==> src/rtl/add_tree_pkg.sv <==
// add_tree_pkg: shared constants and helpers for the pipelined adder tree
// Exports N_IN_MIN/N_IN_MAX lane limits, SW (helper word width), clog2 and sext.
package add_tree_pkg;
  localparam int N_IN_MIN = 2;
  localparam int N_IN_MAX = 16;
  localparam int SW = 64;
  function automatic int clog2(input int n);
    int r;
    r = 0;
    for (int v = n - 1; v > 0; v = v >> 1) r++;
    return r;
  endfunction
  // Sign-extends the low w bits of x across the SW-bit word; callers keep w+1 bits.
  function automatic logic [SW-1:0] sext(input logic [SW-1:0] x, input int w);
    logic [SW-1:0] m;
    m = {SW{1'b1}} << w;
    return x[w-1] ? (x | m) : (x & ~m);
  endfunction
endpackage

==> src/rtl/add_tree_stage.sv <==
// add_tree_stage: one adder-tree level (pairwise sums, W -> W+1 bits) with its register and valid bit
// Ports: clk, rst_n (async, active low), adv (shift enable), vin/vout (valid in/out),
//        din (N lanes of W bits), dout (registered M=ceil(N/2) lanes of W+1 bits),
//        nxt (combinational value dout loads on the next advance).
module add_tree_stage
  import add_tree_pkg::*;
#(
  parameter int W = 13,
  parameter int N = 4,
  localparam int M = (N + 1) / 2,
  localparam int OW = W + 1
) (
  input  logic            clk,
  input  logic            rst_n,
  input  logic            adv,
  input  logic            vin,
  input  logic [N*W-1:0]  din,
  output logic            vout,
  output logic [M*OW-1:0] dout,
  output logic [M*OW-1:0] nxt
);
  logic [2*M*W-1:0] pad;
  logic [M*OW-1:0] data_d, data_q;
  logic vld_d, vld_q;
  // An odd lane count is padded with a zero lane, so the unpaired value passes through sign-extended.
  always_comb begin
    pad = (2*M*W)'(din);
    nxt = '0;
    for (int i = 0; i < M; i++)
      nxt[i*OW +: OW] = OW'(sext(SW'(pad[2*i*W +: W]), W) + sext(SW'(pad[(2*i+1)*W +: W]), W));
    data_d = adv ? nxt : data_q;
    vld_d = adv ? vin : vld_q;
  end
  always_ff @(posedge clk or negedge rst_n)
    if (!rst_n) begin
      data_q <= '0;
      vld_q <= 1'b0;
    end else begin
      data_q <= data_d;
      vld_q <= vld_d;
    end
  assign dout = data_q;
  assign vout = vld_q;
endmodule

==> src/rtl/add_tree_pipe.sv <==
// add_tree_pipe: pipelined signed fixed-point adder tree, one register stage per level, valid/ready flow
// Ports: clk, rst_n (async, active low); in_valid/in_ready/din (N_IN packed DW-bit lanes);
//        out_valid/out_ready; dout (OW-bit full sum); dout_sat (DW-bit reduced sum); ovf.
// Macro ADD_TREE_SAT_EN: dout_sat clips to the DW-bit range and ovf flags clipping;
// otherwise dout_sat wraps (low DW bits of dout) and ovf is 0.
module add_tree_pipe
  import add_tree_pkg::*;
#(
  parameter int SIGN_BIT = 1,
  parameter int INT_BIT = 6,
  parameter int FLT_BIT = 6,
  parameter int N_IN = 4,
  localparam int DW = SIGN_BIT + INT_BIT + FLT_BIT,
  localparam int LVL = clog2(N_IN),
  localparam int OW = DW + LVL
) (
  input  logic              clk,
  input  logic              rst_n,
  input  logic              in_valid,
  output logic              in_ready,
  input  logic [N_IN*DW-1:0] din,
  output logic              out_valid,
  input  logic              out_ready,
  output logic [OW-1:0]     dout,
  output logic [DW-1:0]     dout_sat,
  output logic              ovf
);
  logic adv;
  // Whole pipeline moves in lockstep; it stalls only when a result is held at the output.
  assign adv = !out_valid || out_ready;
  assign in_ready = adv;
  if (N_IN < N_IN_MIN || N_IN > N_IN_MAX) begin : g_bad_n_in
    $error("add_tree_pipe: N_IN out of range");
  end
  for (genvar k = 1; k <= LVL; k++) begin : g_lvl
    localparam int WI = DW + k - 1;
    localparam int NI = (N_IN + (1 << (k - 1)) - 1) >> (k - 1);
    localparam int NO = (NI + 1) / 2;
    logic [NI*WI-1:0] di;
    logic vi;
    logic [NO*(WI+1)-1:0] q, n;
    logic v;
    if (k == 1) begin : g_in
      assign di = din;
      assign vi = in_valid;
    end else begin : g_in
      assign di = g_lvl[k-1].q;
      assign vi = g_lvl[k-1].v;
    end
    add_tree_stage #(.W(WI), .N(NI)) u_stage (
      .clk(clk), .rst_n(rst_n), .adv(adv), .vin(vi), .din(di), .vout(v), .dout(q), .nxt(n)
    );
  end
  assign out_valid = g_lvl[LVL].v;
  assign dout = g_lvl[LVL].q;
`ifdef ADD_TREE_SAT_EN
  localparam logic [OW-1:0] MAX_V = OW'((1 << (DW - 1)) - 1);
  localparam logic [OW-1:0] MIN_V = ~MAX_V;
  logic hi, lo, ovf_d, ovf_q;
  logic [DW-1:0] sat_d, sat_q;
  // Clip is computed from the last level's next value so it registers alongside dout.
  always_comb begin
    hi = $signed(g_lvl[LVL].n) > $signed(MAX_V);
    lo = $signed(g_lvl[LVL].n) < $signed(MIN_V);
    sat_d = !adv ? sat_q : hi ? MAX_V[DW-1:0] : lo ? MIN_V[DW-1:0] : g_lvl[LVL].n[DW-1:0];
    ovf_d = adv ? hi || lo : ovf_q;
  end
  always_ff @(posedge clk or negedge rst_n)
    if (!rst_n) begin
      sat_q <= '0;
      ovf_q <= 1'b0;
    end else begin
      sat_q <= sat_d;
      ovf_q <= ovf_d;
    end
  assign dout_sat = sat_q;
  assign ovf = ovf_q && out_valid;
`else
  assign dout_sat = dout[DW-1:0];
  assign ovf = 1'b0;
`endif
endmodule

==> config.mk <==
export PLATFORM = asap7
export DESIGN_NAME = add_tree_pipe
export DESIGN_NICKNAME = d
export VERILOG_FILES = /design/src/rtl/add_tree_pkg.sv /design/src/rtl/add_tree_stage.sv /design/src/rtl/add_tree_pipe.sv
export SDC_FILE = /design/constraint.sdc
export NUM_CORES = 1
export LEC_CHECK = 0
export ABC_CLOCK_PERIOD_IN_PS = 590
export BUFFER_PORTS_ARGS = -buffer_cell BUFx2_ASAP7_75t_R
export CORE_MARGIN = 1.2
export CORE_UTILIZATION = 45
export CORNER = TC
export DETAILED_ROUTE_END_ITERATION = 8
export HOLD_SLACK_MARGIN = 2.0
export PLACE_DENSITY = 0.77
export RECOVER_POWER = 100
export SYNTH_ARGS = -nofsm -noshare
export SYNTH_HDL_FRONTEND = slang
export SYNTH_SLANG_ARGS = --single-unit
==> constraint.sdc <==
# times in ps, capacitances in fF
create_clock -name clk -period 590 [get_ports clk]
set_input_delay 59 -clock clk [delete_from_list [all_inputs] [get_ports clk]]
set_output_delay 59 -clock clk [all_outputs]
set_load 5 [all_outputs]
==> results of run 1 <==
## state kept, by name (all words and copies together) (netlist names)
name	count
g_lvl.u_stage.dout	43
g_lvl.u_stage.vout	2
## worst max-delay path, cell delays in order, from the launching register on
cell,delay [ps]
DFFASRHQNx1,68
NOR2x1,15
BUFx2,74
INVx2,108
BUFx2,59
## layout by cell type (no fill, tap or decap), drive strengths merged, types with 4 or more instances in the layout
master and n:
BUF 93, AO21 55, DFFASRHQN 45, TIEHI 45, XOR2 42, AND2 36
INV 28, MAJ 26, NAND2 26, NOR2 22, XNOR2 20, OA21 19
OR2 15, OA211 11, AND3 7, FA 6, OA22 5, OA222 4
AOI21 4, AO31 4
## power by group
| part | total [W] | switching, W | internal, W |
|---|---|---|---|
| sequential | 0.000155 | 0.0000294 | 0.000126 |
| clock | 0.0000469 | 0.0000287 | 0.0000182 |
| combinational | 0.000335 | 0.000166 | 0.000169 |
| total | 0.000537 | 0.000224 | 0.000313 |
## kinds of logic (layout without fill, tap and decap cells)
| group | Yosys count | count (layout) | share of synthesized area |
|---|---|---|---|
| buf+inv | 51 | 121 | 0.0505 |
| fa+ha+maj | 32 | 32 | 0.0799 |
| compound gates | 114 | 114 | 0.221 |
| xor+xnor | 62 | 62 | 0.172 |
| simple gates | 117 | 117 | 0.181 |
| other cells | 2 | 46 | 0.00151 |
| flops | 45 | 45 | 0.294 |
## metrics by stage
step / hold WS [ps] / cell area [um2] / utilization / setup slack [ps] / power (W)
floorplan: 37.8 / 59.9 / - / 224 / 0.000445
global placement: 57.3 / 67.0 / 0.536 / 196 / 0.000492
detailed placement: 58.8 / 67.0 / 0.536 / 190 / 0.000497
CTS: 19.6 / 67.7 / 0.541 / 172 / 0.000542
global route: 18.4 / 67.6 / 0.541 / 111 / 0.000559
finish: 19.6 / 67.6 / 0.541 / 136 / 0.000537
## cell type report
cell class,instances,area (um2)
repair buffers,87,6.34
flip-flops and latches,45,17.1
inverters,27,1.20
multi-input cells,325,37.9
clock inverters,1,0.102
tie cells,46,2.01
fillers,661,57.3
well taps,82,2.39
clock buffers,6,0.583
## routing by layer
metal / GRT usage / up-vias / routed length, um
M7: 0 / - / 0
M6: 0 / 0 / 0
M5: 0.0253 / 0 / 54
M4: 0.0187 / 50 / 70
M3: 0.141 / 155 / 521
M2: 0.135 / 2169 / 380
M1: - / 1598 / -
## worst max-delay path by stage
stage | endpoint | startpoint | slack (ps)
3_3_place_gp | g_lvl[1].u_stage.dout[12] | din[0] | 196
3_5_place_dp | g_lvl[1].u_stage.dout[12] | din[0] | 190
6_report | in_ready | g_lvl[2].u_stage.vout | 136
5_1_grt | in_ready | g_lvl[2].u_stage.vout | 111
4_1_cts | in_ready | g_lvl[2].u_stage.vout | 172
2_1_floorplan | g_lvl[1].u_stage.dout[12] | din[0] | 224
## cells in the mapped netlist (2+ instances only)
library cell and instances:
AND2x2 36, AND3x1 6, AND4x1 3, AO211x2 3
AO21x1 54, AO221x1 3, AO31x2 4, AO32x1 3
AOI21x1 4, BUFx2 24, DFFASRHQNx1 45, FAx1 6
INVx1 27, MAJx2 26, NAND2x1 25, NOR2x1 22
OA211x2 11, OA21x2 19, OA222x2 4, OA22x2 5
OR2x2 15, OR3x1 3, OR4x1 2, OR5x1 2
XNOR2x1 2, XNOR2x2 18, XOR2x2 41
==> flow_metrics.tcl, run 1 <==
set metrics [dict create \
    outcome "finished, final reports clean" \
    syn-instance-count 423 \
    hold_end "g_lvl[1].u_stage.vout" \
    cp_data_arrival_time_ps 395 \
    synth-seq-cells 45 \
    final_net_count 599 \
    finalCritPeriodShare 0.769 \
    timing.fmax_ghz 2.21 \
    area_growth_pct 16.6 \
    synth_cell_type_count 37 \
    min_path_type "input pin to register" \
    postSynthAreaPerCell_um2 0.137 \
    cts_setup_buffers 0 \
    globalplace.congestion 0.537 \
    power.density_nw_per_um2 7950 \
    r2r_start "g_lvl[2].u_stage.vout" \
    place_inst 612 \
    hold_viol 0 \
    crit_required_ps 531 \
    slew_headroom 0.382 \
    maxCapViolations 0 \
    layout-drive-gt1-share 0.521 \
    drtPass1Iterations 4 \
    startpoint_type "register" \
    synth_flop_cell "DFFASRHQNx1" \
    finalSetupViolCount 0 \
    cts_hold_buf 0 \
    r2r_end "g_lvl[1].u_stage.dout[10]" \
    synth_area_leader_cell "DFFASRHQNx1" \
    start_util 0.464 \
    coreArea_um2 125 \
    drt_iter0_drc 89 \
    grt_max_degree 46 \
    clkTransAtPathRegs_ps 26 \
    die-area_um2 189 \
    route.detailed.drc 0 \
    dr_total_vias 3972 \
    fp.dieH_um 13.8 \
    holdPathStages 2 \
    seq_area_frac_synth 0.294 \
    vdd_ir_drop_max_v 0.00506 \
    synth_area_leaders "DFFASRHQNx1, XOR2x2, AO21x1" \
    cts_sinks 45 \
    clockBufferDepth 2 \
    grt_pass1_vias 3985 \
    cp_max_fo 42 \
    htree_num_levels 2 \
    grt_overflow 0 \
    grt_pass1_wl_mm 1.72 \
    netlist_area_um2 58.0 \
    ys.warnings.count 1 \
    via_per_inst 6.42 \
    ant_nets 0 \
    min_period_ps 454 \
    wire_per_inst_um 1.66 \
    clock_latency_ps 57 \
    min-delay-start "in_valid" \
    cts-root-buf "BUFx4" \
    fin_skew_ps 4.46 \
    track_usage 0.0657 \
    die_w_um 13.8 \
    layout.cells.non_filler 619 \
    dpl.hpwl_um 849 \
    reg2reg_depth 6 \
    grt_setup_unrepaired "no" \
    routed_wirelength_mm 1.03 \
    ios 87 \
    p_leak_nw 44.4 \
    end_kind "primary output" \
    cts_tree "built" \
    reg2reg_slack_ps 162 \
    crit_type "register to primary output" \
    n_antenna_cell 0 \
    port_buffers 85 \
    synth_top_area_frac 0.294 \
    async_flop_share 1.00 \
    post_cts_resized 0 \
    report.final.slew_viol_count 0 \
    tns_ps 0 \
    cts_made_buffers 5 \
    worst_pin_slew_ps 198 \
    rows 41 \
]
(Power assumes the default switching activity.)
==> run 2, diff against run 1 <==
--- a/config.mk
+++ b/config.mk
@@ -5,14 +5,14 @@
 export SDC_FILE = /design/constraint.sdc
 export NUM_CORES = 1
 export LEC_CHECK = 0
-export ABC_CLOCK_PERIOD_IN_PS = 590
+export ABC_CLOCK_PERIOD_IN_PS = 410
 export BUFFER_PORTS_ARGS = -buffer_cell BUFx2_ASAP7_75t_R
 export CORE_MARGIN = 1.2
 export CORE_UTILIZATION = 45
 export CORNER = TC
 export DETAILED_ROUTE_END_ITERATION = 8
 export HOLD_SLACK_MARGIN = 2.0
-export PLACE_DENSITY = 0.77
+export PLACE_DENSITY = 0.8
 export RECOVER_POWER = 100
 export SYNTH_ARGS = -nofsm -noshare
 export SYNTH_HDL_FRONTEND = slang
==> constraint.sdc (replaced) <==
# times in ps, capacitances in fF
create_clock -name clk -period 410 [get_ports clk]
set_input_delay 41 -clock clk [delete_from_list [all_inputs] [get_ports clk]]
set_output_delay 41 -clock clk [all_outputs]
set_load 5 [all_outputs]
==> run 2 against run 1 <==
Net effect: via count increased by 1.6%; sequential power rose by 42%; non-clock buffer count rose by 5; worst setup slack got worse by 110 ps; clock power rose by 48%; register-to-register slack worse by 130 ps; wire length fell by 1.1%; largest cell class unchanged.
==> flow_metrics.tcl, run 2 (same netlist as run 1, synthesis figures left out) <==
set metrics [dict create \
    switching_share 0.416 \
    min_path_type "input pin to asynchronous set/reset pin" \
    finalCritPeriodShare 0.929 \
    cts-root-buf "BUFx4" \
    port_buffers 85 \
    wl_m3_um 518 \
    tns_ps 0 \
    dr_total_vias 4036 \
    route.detailed.drc 0 \
    dpl.hpwl_um 845 \
    cts_sinks 45 \
    startpoint_type "register" \
    cts_made_buffers 5 \
    die_w_um 13.8 \
    grt_max_degree 46 \
    hold_viol 0 \
    timing.fmax_ghz 2.62 \
    p_comb_frac 0.628 \
    slew_headroom 0.385 \
    fp.dieH_um 13.8 \
    crit_required_ps 451 \
    rows 41 \
    clockPowerShare 0.089 \
    highest_layer "M5" \
    cts_setup_buffers 0 \
    ant_nets 0 \
    min_period_ps 381 \
    final_util 0.545 \
    grt_setup_unrepaired "no" \
    crit_type "register to register" \
    final_net_count 604 \
    track_usage 0.0650 \
    cp_data_arrival_time_ps 422 \
    report.final.slew_viol_count 0 \
    clkTransAtPathRegs_ps 27 \
    wirelength_m2_um 364 \
    start_util 0.464 \
    cts_hold_buf 1 \
    grt_pass1_vias 3950 \
    vdd_ir_drop_max_v 0.00681 \
    internal-power_w 0.000455 \
    m4_length_um 85 \
    cts_tree "built" \
    area_growth_pct 17.3 \
    ios 87 \
    routed_wirelength_mm 1.02 \
    worst_pin_slew_ps 197 \
    seq_power_share 0.283 \
    clockBufferDepth 2 \
    via_per_inst 6.46 \
    cp_max_fo 4 \
    htree_num_levels 2 \
    power.density_nw_per_um2 11400 \
    fin_skew_ps 4.49 \
    grt_pass1_wl_mm 1.70 \
    largest_reg_flops 43 \
    drt_iter0_drc 79 \
    post_cts_resized 0 \
    n_antenna_cell 0 \
    maxCapViolations 0 \
    drtPass1Iterations 3 \
    wire_per_inst_um 1.63 \
    switchingPower_w 0.000323 \
    layout-drive-gt1-share 0.523 \
    end_kind "register" \
    clock_latency_ps 58 \
    outcome "finished, final reports clean" \
    power_w 0.000778 \
    layout_commonest_cell "BUFx2" \
    globalplace.congestion 0.536 \
    grt_overflow 0 \
    coreArea_um2 125 \
    p_leak_nw 44.9 \
    final_cell_mix "BUFx2, AO21x1, DFFASRHQNx1, TIEHIx1, XOR2x2" \
    finalSetupViolCount 0 \
    die-area_um2 189 \
]
[run 2: changes by cell type in the layout (fill, tap and decap cells not counted)]
cell,delta
AO21x2,-1
AO21x1,+1
BUFx2,+3
AND3x2,-1
BUFx3,+3
INVx5,-1
INVx4,+1
AND3x1,+1
[run 2: power groups by stage]
| stage | registers (W) | clock network (W) | logic (W) |
|---|---|---|---|
| CTS | 0.000221 | 0.0000698 | 0.000494 |
| global route | 0.000224 | 0.0000733 | 0.000512 |
| finish | 0.000220 | 0.0000692 | 0.000489 |
| global placement | 0.000223 | 0 | 0.000489 |
| detailed placement | 0.000224 | 0 | 0.000493 |
| floorplan | 0.000221 | 0 | 0.000419 |
[run 2: final timing paths]
check                                    startpoint                        end  slack (ps)  depth (start not counted)
max                        g_lvl[1].u_stage.dout[3]  g_lvl[2].u_stage.dout[13]          29                          9
min                                           rst_n   g_lvl[2].u_stage.dout[9]          16                          1
max reg2reg                g_lvl[1].u_stage.dout[3]  g_lvl[2].u_stage.dout[13]          29                          9
min reg2reg                   g_lvl[1].u_stage.vout      g_lvl[2].u_stage.vout          56                          1
max in group asynchronous                     rst_n  g_lvl[1].u_stage.dout[21]         351                          1
min in group clk                           in_valid      g_lvl[1].u_stage.vout          17                          3
[run 2: layout make-up]
cell class                      instances  area [um2]
Fill cell                             660        56.9
Multi-Input combinational cell        325        37.9
Sequential cell                        45        17.1
Timing Repair Buffer                   92        6.75
Tap cell                               82        2.39
Tie cell                               46        2.01
Inverter                               27        1.20
Clock buffer                            7       0.656
Clock inverter                          1      0.0875
[run 2: through the flow]
stage	worst slack (ps)	area [um2]	hold WS, ps	cells
final	28.9	68.1	16.0	625
after CTS	28.8	68.1	18.1	625
after floorplan	44.9	59.9	19.8	467
after detailed placement	23.1	67.3	57.3	616
after global placement	34.0	67.3	57.4	616
after global routing	14.7	68.1	16.8	625
[run 2: worst max-delay path, cell delays in order, from the launching register on]
cell and delay, ps:
DFFASRHQNx1 77, XNOR2x2 45, OR5x1 51, AO21x1 32, NAND2x2 21, AO21x1 20
OA211x2 28, FAx1 45, NAND2x1 20, OA21x2 26
[run 2: per-layer routing]
metal | GRT usage | vias to the layer above
M7 | 0 | -
M6 | 0 | 0
M5 | 0.0225 | 0
M4 | 0.0169 | 49
M3 | 0.142 | 203
M2 | 0.134 | 2176
M1 | - | 1608
==> run 3, diff against run 2 <==
--- a/config.mk
+++ b/config.mk
@@ -5,15 +5,17 @@
 export SDC_FILE = /design/constraint.sdc
 export NUM_CORES = 1
 export LEC_CHECK = 0
+export ABC_AREA = 1
 export ABC_CLOCK_PERIOD_IN_PS = 410
 export BUFFER_PORTS_ARGS = -buffer_cell BUFx2_ASAP7_75t_R
 export CORE_MARGIN = 1.2
-export CORE_UTILIZATION = 45
+export CORE_UTILIZATION = 52
 export CORNER = TC
 export DETAILED_ROUTE_END_ITERATION = 8
 export HOLD_SLACK_MARGIN = 2.0
-export PLACE_DENSITY = 0.8
+export PLACE_DENSITY = 0.88
 export RECOVER_POWER = 100
+export SETUP_SLACK_MARGIN = 15.0
 export SYNTH_ARGS = -nofsm -noshare
 export SYNTH_HDL_FRONTEND = slang
 export SYNTH_SLANG_ARGS = --single-unit
==> run 3 against run 2 <==
Net effect: hold slack lost 13 ps; synthesized cell count increased by 22%; synthesized area is 7.6% higher; wire length rose by 6.0%; design area up 6.4%; global-route usage grew 1.2 points; cell count is 14% higher; die area fell by 5.7%; sequential share of layout area shrank 1.5 points; clock-buffer cell count fell by 1; total power is 0.25% higher; highest routed layer unchanged.
==> flow_metrics.tcl, run 3 <==
set metrics [dict create \
    cts_hold_buf 4 \
    outcome "finished, final reports clean" \
    clockPowerShare 0.096 \
    seq_area_um2 17.1 \
    finalCritPeriodShare 0.876 \
    netlist_area_um2 62.4 \
    via_per_inst 6.04 \
    async_flop_share 1.00 \
    synth_cell_type_count 30 \
    coreArea_um2 118 \
    synth-seq-cells 45 \
    nFillCells 617 \
    postSynthAreaPerCell_um2 0.121 \
    synth_top_area_frac 0.273 \
    port_buffers 85 \
    clockBufferDepth 2 \
    finalSetupViolCount 0 \
    cts_made_buffers 5 \
    layout_commonest_cell "BUFx2" \
    clkTransAtPathRegs_ps 27 \
    grt_overflow 0 \
    cp_data_arrival_time_ps 399 \
    timing.fmax_ghz 2.79 \
    path_buf_inv 0 \
    switching_share 0.477 \
    cts-root-buf "BUFx4" \
    grt_pass1_wl_mm 1.87 \
    die_w_um 13.4 \
    holdWs_ps 3.33 \
    internal-power_w 0.000408 \
    hold_viol 0 \
    route.detailed.drc 0 \
    grt_pass1_vias 4406 \
    worst_pin_slew_ps 195 \
    path_delay_family "compound AO/OA/AOI/OAI gates" \
    crit_type "register to register" \
    post_cts_resized 0 \
    startpoint_type "register" \
    cp_max_fo 4 \
    final_util 0.615 \
    report.final.slew_viol_count 0 \
    n_antenna_cell 0 \
    fin_ws_ps 51.0 \
    drtPass1Iterations 3 \
    power_w 0.000780 \
    syn-instance-count 516 \
    synth_area_leader_cell "DFFASRHQNx1" \
    globalplace.congestion 0.530 \
    end_kind "register" \
    power.density_nw_per_um2 10800 \
    min_path_type "input pin to register" \
    p_comb_frac 0.633 \
    clock_latency_ps 58 \
    cp_slowest_cell "DFFASRHQNx1" \
    p_leak_nw 45.9 \
    drt_iter0_drc 56 \
    routed_wirelength_mm 1.08 \
    path_common_cell "NOR2x1" \
    fin_skew_ps 4.13 \
    cpPeakStageDelay_ps 83 \
    dpl.hpwl_um 949 \
    cts_tree "built" \
    final_cell_mix "BUFx2, INVx1, NAND2x1" \
    start_util 0.530 \
    ant_nets 0 \
    synth_flop_cell "DFFASRHQNx1" \
    crit_required_ps 450 \
    multi_input_area_um2 39.9 \
    min_period_ps 359 \
    layout-drive-gt1-share 0.318 \
    tns_ps 0 \
    grt_setup_unrepaired "no" \
    cts_setup_buffers 0 \
    fp.dieH_um 13.4 \
    ios 87 \
    dr_total_vias 4317 \
    rows 40 \
    wire_per_inst_um 1.51 \
    seq_power_share 0.271 \
    synth_most_common_cell "INVx1" \
    grt_max_degree 46 \
    ys.warnings.count 1 \
    area_growth_pct 16.0 \
    track_usage 0.0769 \
    synth_commonest_cells "INVx1, NAND2x1, NOR2x1" \
    final_net_count 696 \
    slew_headroom 0.391 \
    cp_cell_sequence "XNOR2x1 > NOR2x1 > AOI21x1 > OAI21x1 > AOI21x1 > NOR2x1 > OA21x2 > FAx1 > NOR2x1 > AO21x1" \
    largest_reg_flops 43 \
    seq_area_frac_synth 0.273 \
    maxCapViolations 0 \
    cts_sinks 45 \
    die-area_um2 178 \
    pre_cts_slack_ps 30.0 \
    vdd_ir_drop_max_v 0.00673 \
    synth_area_leaders "DFFASRHQNx1, OAI21x1, NAND2x1" \
    switchingPower_w 0.000372 \
    htree_num_levels 2 \
]
-- run 3: cell types whose count changed in the layout (fill, tap and decap cells not counted), moves of 11 or more --
cell | before | now
OAI21x1 | 1 | 50
INVx1 | 26 | 74
NOR2x1 | 22 | 60
NAND2x1 | 25 | 61
AOI21x1 | 4 | 29
AO21x1 | 55 | 32
MAJx2 | 26 | 3
XOR2x2 | 41 | 26
AND2x2 | 36 | 24
OA211x2 | 11 | 0
-- run 3: worst min-delay path: stages --
cell	delay, ps
BUFx2	17
NOR2x1	12
OAI22x1	9
-- run 3: power by group through the flow --
stage | Combinational (W) | Clock [W] | Sequential [W]
after CTS | 0.000498 | 0.0000756 | 0.000211
after detailed placement | 0.000497 | 0 | 0.000215
after global routing | 0.000520 | 0.0000791 | 0.000214
after floorplan | 0.000428 | 0 | 0.000210
final | 0.000494 | 0.0000750 | 0.000211
after global placement | 0.000490 | 0 | 0.000214
-- run 3: final cells by class --
cell class | count | share of cell area
Timing Repair Buffer | 91 | 0.0916
Inverter | 80 | 0.0495
Clock buffer | 6 | 0.00946
Multi-Input combinational cell | 365 | 0.552
Tie cell | 46 | 0.0278
Sequential cell | 45 | 0.236
Tap cell | 80 | 0.0322
Clock inverter | 2 | 0.00221
-- run 3: logic make-up (layout without fill, tap and decap cells) --
family,after synthesis,after routing,synth area share
adder cells (fa/ha/maj),9,9,0.0259
other,2,46,0.00140
flip-flops,45,45,0.273
AO/OA/AOI/OAI,134,134,0.234
buffers and inverters,104,179,0.0857
AND/OR/NAND/NOR,177,177,0.263
XOR/XNOR,45,45,0.117
-- run 3: metrics by stage --
step / cells / area (um2)
6_report: 715 / 72.4
3_3_place_gp: 703 / 71.4
4_1_cts: 715 / 72.5
2_1_floorplan: 560 / 64.4
5_1_grt: 715 / 72.4
3_5_place_dp: 703 / 71.4
-- run 3: final timing paths --
path	startpoint	endpoint	slack, ps	cells past startpoint
setup reg to reg	g_lvl[1].u_stage.dout[6]	g_lvl[2].u_stage.dout[13]	51	10
min in group asynchronous	rst_n	g_lvl[2].u_stage.dout[7]	16	1
hold reg to reg	g_lvl[2].u_stage.dout[7]	g_lvl[2].u_stage.dout[7]	56	1
hold / removal	din[39]	g_lvl[1].u_stage.dout[14]	3	3
setup / recovery	g_lvl[1].u_stage.dout[6]	g_lvl[2].u_stage.dout[13]	51	10
max in group asynchronous	rst_n	g_lvl[1].u_stage.dout[3]	354	1
-- run 3: metal layers --
layer  global-route usage  wire (um)  vias up
M7                      0          0        -
M6                      0          0        0
M5                 0.0226         41        0
M4                 0.0322        104       34
M3                  0.161        542      187
M2                  0.159        387     2319
M1                      -          -     1777
